--- config.mk ---
export PLATFORM = ihp-sg13g2
export DESIGN_NAME = bf_exec_ctrl
export DESIGN_NICKNAME = d
export VERILOG_FILES = /design/src/rtl/bf_exec_ctrl.sv
export SDC_FILE = /design/constraint.sdc
export NUM_CORES = 1
export LEC_CHECK = 0
export BUFFER_PORTS_ARGS = -buffer_cell sg13g2_buf_2
export CAP_MARGIN = 25
export CORE_ASPECT_RATIO = 0.9
export CORE_UTILIZATION = 45
export DETAILED_ROUTE_END_ITERATION = 16
export PLACE_DENSITY_LB_ADDON = 0.15
export SYNTH_ARGS = -nofsm -noshare
export SYNTH_HDL_FRONTEND = slang
export SYNTH_SLANG_ARGS = --single-unit
--- constraint.sdc ---
create_clock -name clk_i -period 1.4 [get_ports clk_i]
set_clock_uncertainty 0.2 [all_clocks]
set_input_delay 0.07 -clock clk_i [delete_from_list [all_inputs] [get_ports clk_i]]
set_output_delay 0.07 -clock clk_i [all_outputs]
set_load 0.03 [all_outputs]
--- src/rtl/bf_exec_ctrl.sv ---
// TinyBF execution controller: button conditioning, run/pause/step FSM,
// breakpoint, watchdog and stop-cause reporting.
module bf_exec_ctrl #(
  parameter int ADDR_W = 4,
  parameter int WDOG_W = 16
) (
  input  logic              clk_i,
  input  logic              rst_i,
  input  logic              start_btn_i,
  input  logic              halt_btn_i,
  input  logic              step_btn_i,
  input  logic              step_mode_i,
  input  logic              bkpt_en_i,
  input  logic [ADDR_W-1:0] bkpt_pc_i,
  input  logic [WDOG_W-1:0] wdog_limit_i,
  input  logic [ADDR_W-1:0] pc_i,
  input  logic              cpu_busy_i,
  output logic              cpu_start_o,
  output logic              cpu_halt_o,
  output logic              cpu_en_o,
  output logic [2:0]        state_o,
  output logic [1:0]        halt_cause_o
);

  typedef enum logic [2:0] {
    S_IDLE  = 3'd0,
    S_RUN   = 3'd1,
    S_PAUSE = 3'd2,
    S_STEP  = 3'd3,
    S_STOP  = 3'd4
  } state_t;

  typedef enum logic [1:0] {
    C_DONE = 2'd0,
    C_USER = 2'd1,
    C_BKPT = 2'd2,
    C_WDOG = 2'd3
  } cause_t;

  // Bit order in the sync chain: {step, halt, start}
  logic [2:0] r_sync1;
  logic [2:0] r_sync2;
  logic [2:0] r_sync3;
  logic [2:0] w_ev;

  always_ff @(posedge clk_i or negedge rst_i) begin
    if (!rst_i) begin
      r_sync1 <= '0;
      r_sync2 <= '0;
      r_sync3 <= '0;
    end else begin
      r_sync1 <= {step_btn_i, halt_btn_i, start_btn_i};
      r_sync2 <= r_sync1;
      r_sync3 <= r_sync2;
    end
  end

  assign w_ev = r_sync2 & ~r_sync3;

  logic w_start_ev;
  logic w_halt_ev;
  logic w_step_ev;

  assign w_start_ev = w_ev[0];
  assign w_halt_ev  = w_ev[1];
  assign w_step_ev  = w_ev[2];

  state_t            r_state;
  cause_t            r_cause;
  logic              r_start;
  logic              r_halt;
  logic              r_en;
  logic              r_seen;
  logic [WDOG_W-1:0] r_wdog;
  logic [ADDR_W-1:0] r_pc_q;

  logic w_wdog_hit;
  logic w_bkpt_hit;
  logic w_done;

  assign w_wdog_hit = (wdog_limit_i != '0)
                   && (r_wdog == wdog_limit_i);
  assign w_bkpt_hit = bkpt_en_i
                   && (pc_i == bkpt_pc_i)
                   && (pc_i != r_pc_q);
  assign w_done     = r_seen && !cpu_busy_i;

  always_ff @(posedge clk_i or negedge rst_i) begin
    if (!rst_i) begin
      r_state <= S_IDLE;
      r_cause <= C_DONE;
      r_start <= 1'b0;
      r_halt  <= 1'b0;
      r_en    <= 1'b0;
      r_seen  <= 1'b0;
      r_wdog  <= '0;
      r_pc_q  <= '0;
    end else begin
      r_start <= 1'b0;
      r_halt  <= 1'b0;
      r_pc_q  <= pc_i;
      if (r_en && (r_wdog != '1))
        r_wdog <= r_wdog + WDOG_W'(1);
      unique case (r_state)
        S_IDLE, S_STOP: begin
          if (w_start_ev) begin
            r_start <= 1'b1;
            r_wdog  <= '0;
            r_seen  <= 1'b0;
            r_state <= step_mode_i ? S_PAUSE : S_RUN;
            r_en    <= !step_mode_i;
          end
        end
        S_RUN: begin
          if (cpu_busy_i)
            r_seen <= 1'b1;
          if (w_halt_ev) begin
            r_halt  <= 1'b1;
            r_state <= S_STOP;
            r_cause <= C_USER;
            r_en    <= 1'b0;
          end else if (w_wdog_hit) begin
            r_halt  <= 1'b1;
            r_state <= S_STOP;
            r_cause <= C_WDOG;
            r_en    <= 1'b0;
          end else if (w_bkpt_hit) begin
            r_state <= S_PAUSE;
            r_cause <= C_BKPT;
            r_en    <= 1'b0;
          end else if (w_done) begin
            r_state <= S_IDLE;
            r_cause <= C_DONE;
            r_en    <= 1'b0;
          end
        end
        S_PAUSE: begin
          if (w_halt_ev) begin
            r_halt  <= 1'b1;
            r_state <= S_STOP;
            r_cause <= C_USER;
          end else if (w_start_ev) begin
            r_state <= S_RUN;
            r_en    <= 1'b1;
          end else if (w_step_ev) begin
            r_state <= S_STEP;
            r_en    <= 1'b1;
          end
        end
        S_STEP: begin
          // A stepped instruction can also be the one that ends the program
          if (cpu_busy_i)
            r_seen <= 1'b1;
          r_en <= 1'b0;
          if (w_done) begin
            r_state <= S_IDLE;
            r_cause <= C_DONE;
          end else begin
            r_state <= S_PAUSE;
          end
        end
        default: begin
          r_state <= S_IDLE;
          r_en    <= 1'b0;
        end
      endcase
    end
  end

  assign cpu_start_o  = r_start;
  assign cpu_halt_o   = r_halt;
  assign cpu_en_o     = r_en;
  assign state_o      = r_state;
  assign halt_cause_o = r_cause;

endmodule
## Yosys cells after proc, flatten, opt, wreduce, memory -nomap -nowiden

Cells that the tools add are included.
Widths: inputs -> output; s select.

| storage, ports and cells | value |
|---|---|
| RAM bits | 0 |
| word-level logic and storage cells | 84 |
| register bits after elaboration | 38 |
| bits in read-only memories | 0 |
| bits in latches | 0 |
| output and inout bits | 8 |
| input bits | 32 |
| memories | 0 |

| operators by class | value |
|---|---|
| multiply operators | 0 |
| mux-type cells | 38 |
| $add $sub $neg | 1 |
| equality and inequality tests | 15 |
| reduce and logical (&&, ||, !) cells | 17 |
| shift-type cells | 0 |
| bitwise logic cells | 2 |
| divide/modulo/power cells | 0 |
| $lt $le $gt $ge | 0 |

Operators with widths:

| cell | count |
|---|---|
| $mux 16 | 3 |
| $mux 3 | 8 |
| $add 16x1->16 const B | 1 |
| $eq 16x16->1 | 1 |
| $ne 16x16->1 const B | 1 |
| $reduce_bool 16->1 | 1 |
| $mux 1 | 15 |
| $mux 2 | 7 |
| $pmux 3 s4 | 1 |
| $eq 3x2->1 const B | 2 |
| $ne 2x2->1 const B | 3 |
| $pmux 2 s3 | 1 |
| $reduce_and 3->1 | 2 |
| $logic_and 1x1->1 | 5 |
| $ne 5x5->1 const B | 1 |
| $eq 4x4->1 | 1 |
| $ne 4x4->1 | 1 |
| $ne 4x4->1 const B | 1 |
| $pmux 1 s2 | 2 |
| $reduce_and 4->1 | 1 |
| $reduce_or 2->1 | 2 |
| $and 3x3->3 | 1 |
| $eq 3x1->1 const B | 1 |
| $eq 3x3->1 const B | 1 |
| other kinds (9) | 10 |

## Longest topological paths before layout

Gate-level depths: netlist (run 1).

| logic depth | value |
|---|---|
| word-level depth | 7 |
| depth in mapped cells | 7 |
| mapped depth without buffers | 6 |

## Least setup slack after synthesis (run 1)

Ideal clock, no wire load.

| timing | value |
|---|---|
| kind | reg-to-reg |
| from | reg r_wdog[5] |
| to | reg r_wdog[3] |
| clock period less this slack | 1409 ps |
| arrival time | 1087 ps |
| buffers on the path | 0 |
| path slack | -9 ps |
| cell stages (with the launch flop) | 7 |
| data required time | 1078 ps |
| setup time | 122 ps |
| cell sequence | dfrbpq_1 nand4_1 nor4_2 nand3_1 and4_1 xnor2_1 nor2_1 |

| on the way | value |
|---|---|
| word-level cells in the longest chain between the ends | 5 |

Ends and longest elaborated chain:

| item | line | source |
|---|---|---|
| from (decl) | 74 | `logic [WDOG_W-1:0] r_wdog;` |
| from (signal assigned) | 103 | `r_wdog <= r_wdog + WDOG_W'(1);` |
| $ne 16x16->1 * | 102 | `if (r_en && (r_wdog != '1))` |
| $logic_and 1x1->1 * | 102 |  |
| $mux 16 * | 102 |  |
| $mux 16 | 106 | `if (w_start_ev) begin` |
| $mux 16 * | 104 | `unique case (r_state)` |

Every way passes the cells marked *; elsewhere a longest branch is shown, timed or not.
A chain may end at the register's enable or synchronous reset.

## Final worst setup path (run 1)

| timing | value |
|---|---|
| from | reg r_wdog[5] |
| to | reg r_wdog[0] |

Same word-level chain as after synthesis.

==> out/qor.yml, run 1 <==
rsz0062_at_grt: "true"
finalMaxSlewViolations: 0
peakVddDrop_v: 0.00554
dpl_cell_area_um2: 4080
fmax_ghz: 0.715
reg2reg_to: "r_wdog[0]"
via_count: 1632
ios: 40
min_period_ps: 1400
holdPathEnd: "r_sync2[2]"
arrival_ps: 1310
wl_per_cell_um: 21.4
drt-initial-drc-count: 54
synth_cells: 197
synth-seq-cells: 38
grt_pass1_vias: 1774
reg2reg_depth: 7
yosysSeqAreaShare_pct: 53.2
ant_nets: 0
hold_depth: 0
start_kind: "flip-flop"
outcome: "finished, violations left"
rows: 21
clk_pin_slew_worst_paths_ps: 40
cts.sinks: 38
dr.pass1.iters: 4
placed_cells: 264
core-area_um2: 7350
yosysTopAreaCellShare_pct: 53.2
taps: 0
synth_area_leader_cell: "dfrbpq_1"
drc_errors: 0
power_density_nw_per_um2: 662
die_y_um: 119
yosys_warnings: 1
drv_fanout: 0
hold_ws_ps: -1.67
track_usage_pct: 6.05
setup_viol_count_final: 0
mappedNetlistArea_um2: 3500
num_antenna_cells: 0
worstMarginPinSlew_ps: 219
min_from: "r_sync1[2]"
routabilityCongestion: 0.468
htree_levels: 3
worstHoldPathType: "reg -> reg"
overflow: 0
grt_max_degree: 9
cp-end-kind: "flip-flop"
synthesis.nets: 229
stdcell_count: 290
regToRegStartpoint: "r_wdog[5]"
startpoint: "r_wdog[5]"
root_buffer: "buf_4"
port_buffers: 39
n_fill_cell: 387
cts_made_buffers: 9
violations: "hold timing"
drv_cap: 0
antenna_found_initial: 0
clk_latency_ps: 220
syn_area_per_cell_um2: 17.7
synth_cell_types: 24
ctsLongestPathBuffers: 2
syn_to_final_growth_pct: 28.0
crit_type: "reg -> reg"
fp.dieW_um: 128
grt_pass1_wl_um: 10200
cp.required_ps: 1310
start_util_pct: 47.5
fin_nets: 322
worst-path-max-fanout: 3
fin_crit_sh_pct: 99.9
cts_tree: "done"
dp_hpwl_um: 4770
r2r_slack_ps: 2
maxSlewHeadroom_pct: 91.3
design_area_um2: 4470
drive_above_1_share_pct: 23.1
netlist_top_cells_area: "dfrbpq_1 (53%), xnor2_1 (10%), xor2_1 (5.8%), nor2_1 (5.4%), nand4_1 (2.8%)"
p_leak_nw: 206
finalHoldViolations: 1
finalWirelength_um: 6200
die_area_um2: 15200
viasPerCell: 5.63
-- sequential cells by signal, indices dropped and copies added, names as in the netlist, 2 cells and up --
name          cells
r_wdog           16
r_pc_q            4
r_sync1           3
r_sync2           3
r_sync3           3
state_o           3
halt_cause_o      2
-- power breakdown --
part / internal (W) / switching (W)
Clock: 0.000239 / 0.000233
Sequential: 0.00169 / 0.0000862
Combinational: 0.000317 / 0.000395
Total: 0.00225 / 0.000714
-- per-stage QoR --
step | hold slack (ps) | setup slack (ps) | setup TNS [ps] | power, W | util (%)
floorplan | -97.8 | 5.88 | 0 | 0.00221 | -
global route | 10.3 | -99.1 | -548 | 0.00312 | 60.8
finish | -1.67 | 1.60 | 0 | 0.00296 | 60.8
global placement | -39.4 | 16.4 | 0 | 0.00248 | 55.4
CTS | 1.11 | 0.155 | 0 | 0.00297 | 60.2
detailed placement | -39.1 | 21.2 | 0 | 0.00248 | 55.4
-- layer usage --
metal | GRT usage, % | vias to the layer above | wire length (um)
Metal1 | - | 898 | -
Metal3 | 9.34 | 16 | 2580
Metal4 | 0 | 0 | 66
Metal2 | 15.5 | 718 | 3560
Metal5 | 0 | - | 0
-- cell usage in the layout (no fill, tap or decap), drive strengths merged --
| cell | n |
|---|---|
| dfrbpq | 38 |
| a21o | 1 |
| a22oi | 3 |
| buf | 83 |
| a21oi | 9 |
| nand4 | 9 |
| nand3 | 9 |
| nor3 | 9 |
| nand2b | 2 |
| a221oi | 1 |
| dlygate4sd3 | 13 |
| and4 | 3 |
| and2 | 3 |
| nand2 | 9 |
| xnor2 | 24 |
| nand3b | 1 |
| xor2 | 14 |
| inv | 8 |
| or2 | 2 |
| nor2b | 5 |
| o21ai | 8 |
| nor4 | 9 |
| nor2 | 27 |
-- worst max path at each step --
stage | endpoint | slack, ps | cells after the start
floorplan | r_wdog[3] | 6 | 6
global placement | cpu_en_o | 20 | 7
detailed placement | state_o[2] | 20 | 7
CTS | r_wdog[6] | 0.2 | 7
global route | r_wdog[0] | -100 | 7
finish | r_wdog[0] | 2 | 7
-- cell usage after synthesis --
| library cell | n |
|---|---|
| a22oi_1 | 3 |
| buf_1 | 5 |
| nand2b_1 | 2 |
| or2_1 | 2 |
| nor4_2 | 1 |
| nor3_1 | 9 |
| xor2_1 | 14 |
| nand3_1 | 9 |
| nor2_1 | 26 |
| nor2_2 | 1 |
| a21o_1 | 1 |
| inv_1 | 6 |
| nand2_1 | 9 |
| dfrbpq_1 | 38 |
| and2_1 | 3 |
| nor4_1 | 8 |
| and4_1 | 3 |
| nand3b_1 | 1 |
| xnor2_1 | 24 |
| a221oi_1 | 1 |
| o21ai_1 | 8 |
| a21oi_1 | 9 |
| nand4_1 | 9 |
| nor2b_1 | 5 |
-- critical path, cell delays in order (launching register included) --
cell and delay [ps]:
dfrbpq_1 200, nand4_1 170, nor4_2 240, nand3_1 140
buf_2 120, nand2_1 60, xor2_1 110, nor2_1 40
-- cell families (layout without fill, tap and decap cells) --
| group | after synthesis | after routing | synth area share, % |
|---|---|---|---|
| AND/OR/NAND/NOR | 88 | 88 | 22.9 |
| AO/OA/AOI/OAI | 22 | 22 | 6.12 |
| XOR/XNOR | 38 | 38 | 15.8 |
| flip-flops | 38 | 38 | 53.2 |
| buffers and inverters | 11 | 104 | 1.97 |
-- cell type report --
| cell class | instances | area, um2 | area share (%) |
|---|---|---|---|
| Inverter | 6 | 32.7 | 0.730 |
| Sequential cell | 38 | 1870 | 41.7 |
| Clock buffer | 9 | 131 | 2.92 |
| Clock inverter | 2 | 10.9 | 0.243 |
| Multi-Input combinational cell | 148 | 1580 | 35.3 |
| Timing Repair Buffer | 87 | 853 | 19.1 |
-- repair_timing --
action                     in CTS  in global routing
resized for setup               0                 13
setup endpoints to repair       0                 19
hold endpoints to repair       19                  0
hold buffers                   13                  0
setup buffers                   0                  2
Note: power is estimated with default switching activity, not from simulation.
==> run 2, diff against run 1 <==
--- a/config.mk
+++ b/config.mk
@@ -9,8 +9,10 @@
 export CAP_MARGIN = 25
 export CORE_ASPECT_RATIO = 0.9
 export CORE_UTILIZATION = 45
+export CTS_CLUSTER_SIZE = 7
 export DETAILED_ROUTE_END_ITERATION = 16
 export PLACE_DENSITY_LB_ADDON = 0.15
+export RECOVER_POWER = 50
 export SYNTH_ARGS = -nofsm -noshare
 export SYNTH_HDL_FRONTEND = slang
 export SYNTH_SLANG_ARGS = --single-unit
==> out/qor.yml, run 2 (synthesis results as in run 1) <==
grt_max_degree: 9  # unchanged
crit_buf_inv: 1  # unchanged
fin_crit_sh_pct: 100  # +0.20 points
clk_latency_ps: 220  # about the same
crit_type: "reg -> reg"
overflow: 0  # unchanged
design_area_um2: 4460  # -0.36%
min_period_ps: 1400  # +2.79 ps
die_y_um: 119  # unchanged
reg_top3: "r_wdog x16, r_pc_q x4"
start_kind: "flip-flop"
track_usage_pct: 6.05  # unchanged
routabilityCongestion: 0.468  # unchanged
htree_levels: 3  # unchanged
power_w: 0.00295  # -0.29%
ctsLongestPathBuffers: 2  # unchanged
dp_hpwl_um: 4770  # unchanged
fp.dieW_um: 128  # unchanged
p_leak_nw: 206  # about the same
rsz0062_at_grt: "true"
final_common_cell: "buf_2"
port_buffers: 39  # unchanged
worstMarginPinSlew_ps: 219  # +0.239 ps
finalMaxSlewViolations: 0  # unchanged
taps: 0  # unchanged
fmax_ghz: 0.714  # -0.20%
finalHoldViolations: 1  # unchanged
peakVddDrop_v: 0.00553  # -0.19%
cts_made_buffers: 9  # unchanged
setup_viol_count_final: 1  # +1
mostFrequentLayoutCells: "buf_2 (39), dfrbpq_1 (35), buf_1 (34), nor2_1 (26), xnor2_1 (24)"
dr.pass1.iters: 4  # unchanged
drv_cap: 0  # unchanged
regMostFlops: "r_wdog"
drt-initial-drc-count: 56  # +3.7%
dpl_cell_area_um2: 4080  # unchanged
wl_per_cell_um: 21.4  # about the same
cp_cell_sequence: "nand4_1 -> nor4_2 -> nand3_1 -> buf_2 -> nand2_1 -> xor2_1 -> nor2_1"
layout_setup_ws_ps: -1.19  # -2.79 ps
drive_above_1_share_pct: 20.0  # -3.1 points
clk_pin_slew_worst_paths_ps: 40  # about the same
cp-end-kind: "flip-flop"
antenna_found_initial: 0  # unchanged
syn_to_final_growth_pct: 27.5
arrival_ps: 1310  # about the same
drv_fanout: 0  # unchanged
rows: 21  # unchanged
cp.required_ps: 1310  # about the same
power_density_nw_per_um2: 663  # about the same
ios: 40  # unchanged
fin_tns_setup_ps: -1.19  # -1.19 ps
start_util_pct: 47.5  # unchanged
cts.sinks: 38  # unchanged
crit_slowest_cell: "nor4_2"
largest_reg_flops: 16  # unchanged
final_util_pct: 60.6  # -0.22 points
core-area_um2: 7350  # unchanged
worst-path-max-fanout: 3  # unchanged
num_antenna_cells: 0  # unchanged
fin_nets: 322  # unchanged
ant_nets: 0  # unchanged
violations: "hold timing, setup timing"
root_buffer: "buf_4"
drc_errors: 0  # unchanged
grt_pass1_wl_um: 10200  # unchanged
die_area_um2: 15200  # unchanged
grt_pass1_vias: 1774  # unchanged
viasPerCell: 5.64  # +0.18%
cts_tree: "done"
hold_ws_ps: -1.47  # +0.209 ps
cpPeakStageDelay_ps: 250  # about the same
cp_top_family: "simple AND/OR/NAND/NOR gates"
finalWirelength_um: 6210  # about the same
worstHoldPathType: "reg -> reg"
maxSlewHeadroom_pct: 91.3  # about the same
via_count: 1635  # +0.18%
outcome: "finished, violations left"
run 2: changes by cell type in the layout (fill, tap and decap cells not counted):
| cell | change |
|---|---|
| buf_2 | -9 |
| buf_1 | +9 |
run 2: path summary, 6_finish.rpt:
path	startpoint	endpoint	slack, ps	cells after the start
worst max-delay path	r_wdog[5]	r_wdog[0]	-1	7
worst min register to register	r_sync1[2]	r_sync2[2]	-1	0
max in group asynchronous	rst_i	r_wdog[0]	410	3
worst min-delay path	r_sync1[2]	r_sync2[2]	-1	0
min in group asynchronous	rst_i	r_wdog[10]	300	2
worst max register to register	r_wdog[5]	r_wdog[0]	-1	7
run 2: what timing repair did:
action                                  4_1_cts  5_1_grt
gates resized for setup                       0       13
setup buffers                                 0        2
endpoints found under the setup margin        0       19
hold buffers                                 13        0
hold endpoints to repair                     19        0
run 2: worst register-to-register path: stages (launching register included):
cell and delay (ps):
dfrbpq_1 200, nand4_1 170, nor4_2 250, nand3_1 140, buf_2 120, nand2_1 60
xor2_1 110, nor2_1 40
run 2: layout make-up:
| class | count | area (um2) |
|---|---|---|
| multi-input cells | 148 | 1580 |
| repair buffers | 87 | 836 |
| fillers | 390 | 2900 |
| flip-flops and latches | 38 | 1870 |
| clock inverters | 2 | 10.9 |
| clock buffers | 9 | 131 |
| inverters | 6 | 32.7 |
run 2: layer usage:
layer | share of wire (%) | routed length (um) | track usage (%)
Metal3 | 42 | 2600 | 9.34
Metal5 | 0 | 0 | 0
Metal4 | 1.1 | 66 | 0
Metal2 | 57 | 3550 | 15.5
run 2: metrics by stage:
| step | worst slack, ps | instances |
|---|---|---|
| after global placement | 16.4 | 264 |
| final | -1.19 | 290 |
| after global routing | -99.1 | 290 |
| after detailed placement | 21.2 | 264 |
| after CTS | 0.155 | 288 |
| after floorplan | 5.88 | 197 |
run 2: where the power goes:
group | switching (W) | internal [W]
registers | 0.0000857 | 0.00169
logic | 0.000395 | 0.000309
clock network | 0.000233 | 0.000239
total | 0.000713 | 0.00224
==> run 3, diff against run 2 <==
--- a/config.mk
+++ b/config.mk
@@ -7,7 +7,7 @@
 export LEC_CHECK = 0
 export BUFFER_PORTS_ARGS = -buffer_cell sg13g2_buf_2
 export CAP_MARGIN = 25
-export CORE_ASPECT_RATIO = 0.9
+export CORE_ASPECT_RATIO = 0.6
 export CORE_UTILIZATION = 45
 export CTS_CLUSTER_SIZE = 7
 export DETAILED_ROUTE_END_ITERATION = 16
==> out/qor.yml, run 3 (synthesis results as in run 1) <==
overflow: 0  # unchanged
fin_nets: 321  # -0.31%
fin_tns_setup_ps: -4.38  # -3.19 ps
reg_top3: "r_wdog x16, r_pc_q x4"
clk_pin_slew_worst_paths_ps: 40  # about the same
viasPerCell: 5.66  # +0.41%
core-area_um2: 7280  # -1.0%
startpoint: "r_wdog[1]"
multi_input_area_um2: 1590  # +0.80%
drc_errors: 0  # unchanged
final_common_cell: "buf_2"
htree_levels: 3  # unchanged
port_buffers: 39  # unchanged
start_kind: "flip-flop"
fin_crit_sh_pct: 100  # +0.23 points
regArea_um2: 1870  # about the same
drive_above_1_share_pct: 19.7  # -0.28 points
root_buffer: "buf_4"
design_area_um2: 4470  # +0.20%
largest_reg_flops: 16  # unchanged
dr.pass1.iters: 4  # unchanged
fmax_ghz: 0.712  # -0.23%
mostFrequentLayoutCells: "buf_2 (37), dfrbpq_1 (36), buf_1 (34), nor2_1 (26), xnor2_1 (24)"
cp-endpoint: "r_wdog[8]"
final_util_pct: 61.4  # +0.74 points
finalHoldViolations: 0  # -1
track_usage_pct: 6.14  # +0.085 points
clk_latency_ps: 230  # about the same
via_count: 1636  # +0.061%
drv_cap: 0  # unchanged
r2r_slack_ps: -4  # about the same
peakVddDrop_v: 0.00628  # +13%
grt_pass1_vias: 1765  # -0.51%
worstHoldPathType: "reg -> reg"
wl_per_cell_um: 22.7  # +5.8%
finalWirelength_um: 6550  # +5.5%
regMostFlops: "r_wdog"
die_y_um: 103  # -13%
ctsLongestPathBuffers: 2  # unchanged
start_util_pct: 48.0  # +0.49 points
power_density_nw_per_um2: 667  # +0.59%
cts.sinks: 38  # unchanged
crit_type: "reg -> reg"
min_period_ps: 1400  # +3.19 ps
cts_made_buffers: 9  # unchanged
fp.dieW_um: 149  # +16%
cp.required_ps: 1310  # about the same
worstMarginPinSlew_ps: 229  # +9.98 ps
p_leak_nw: 200  # -2.7%
violations: "setup timing"
num_antenna_cells: 0  # unchanged
setup_viol_count_final: 1  # unchanged
reg2reg_depth: 6  # -1
drv_fanout: 0  # unchanged
ant_nets: 0  # unchanged
grt_pass1_wl_um: 10400  # +2.0%
ios: 40  # unchanged
regToRegStartpoint: "r_wdog[1]"
finalMaxSlewViolations: 0  # unchanged
maxSlewHeadroom_pct: 90.9  # -0.40 points
cts_tree: "done"
cp-end-kind: "flip-flop"
taps: 0  # unchanged
arrival_ps: 1310  # about the same
grt_max_degree: 9  # unchanged
rsz0062_at_grt: "true"
routabilityCongestion: 0.464  # -0.79%
outcome: "finished, violations left"
layout_setup_ws_ps: -4.38  # -3.19 ps
worst-path-max-fanout: 8  # +5
antenna_found_initial: 0  # unchanged
n_fill_cell: 386  # -1.0%
cpPeakStageDelay_ps: 220  # -30 ps
syn_to_final_growth_pct: 27.8
reg2reg_to: "r_wdog[8]"
dp_hpwl_um: 5060  # +6.1%
dpl_cell_area_um2: 4050  # -0.62%
die_area_um2: 15400  # +1.3%
drt-initial-drc-count: 54  # -3.6%
cp_cell_sequence: "and4_1 -> nand3_1 -> nor2_2 -> nand4_1 -> xor2_1 -> nor2_1"
rows: 17  # -19%
crit_slowest_cell: "dfrbpq_1"
## run 3: cell types whose count changed in the layout (fill, tap and decap cells not counted), sizes merged
| cell | delta |
|---|---|
| dlygate4sd3 | +1 |
| buf | -2 |
## run 3: layer usage
metal   wire, um  vias up  global-route usage, %
Metal3      3160       12                   11.0
Metal2      3360      732                   13.8
Metal4        31        0                      0
Metal1         -      892                      -
Metal5         0        -                      0
## run 3: cell type report
class,count,area share [%]
Timing Repair Buffer,86,18.7
Clock buffer,9,2.92
Inverter,6,0.731
Sequential cell,38,41.8
Multi-Input combinational cell,148,35.7
Clock inverter,2,0.244
## run 3: where the power goes
| group | internal, W | total, W | switching, W |
|---|---|---|---|
| logic | 0.000309 | 0.000722 | 0.000413 |
| clock network | 0.000239 | 0.000485 | 0.000245 |
| registers | 0.00169 | 0.00177 | 0.0000824 |
## run 3: what timing repair did
action | 4_1_cts | 5_1_grt
hold buffers | 14 | 0
resized for setup | 1 | 14
endpoints found under the hold margin | 19 | 0
setup buffers | 0 | 2
endpoints found under the setup margin | 3 | 20
pin swaps | 2 | 23
## run 3: worst min-delay path by stage
stage	start	to	slack, ps	cells after the start
6_report	r_sync2[0]	r_sync3[0]	1	0
5_1_grt	r_sync2[0]	r_sync3[0]	10	0
4_1_cts	r_sync2[0]	r_sync3[0]	7	0
3_5_place_dp	step_btn_i	r_sync1[2]	-40	1
3_3_place_gp	step_btn_i	r_sync1[2]	-40	1
2_1_floorplan	pc_i[0]	r_pc_q[0]	-100	0
## run 3: worst max-delay path, delay by kind of cell (launching register included)
family | cells | cell delay, ps
XOR/XNOR | 1 | 150
AND/OR/NAND/NOR | 5 | 730
flip-flops | 1 | 220
## run 3: stage by stage
step                hold slack (ps)  total power (W)  setup WS (ps)  instances
floorplan                     -97.8          0.00221           5.88        197
global placement              -39.1          0.00247          -59.9        262
detailed placement            -38.8          0.00247          -8.33        262
CTS                            7.04          0.00298          -7.37        287
global route                   13.6          0.00314          -81.1        289
finish                         1.00          0.00298          -4.38        289
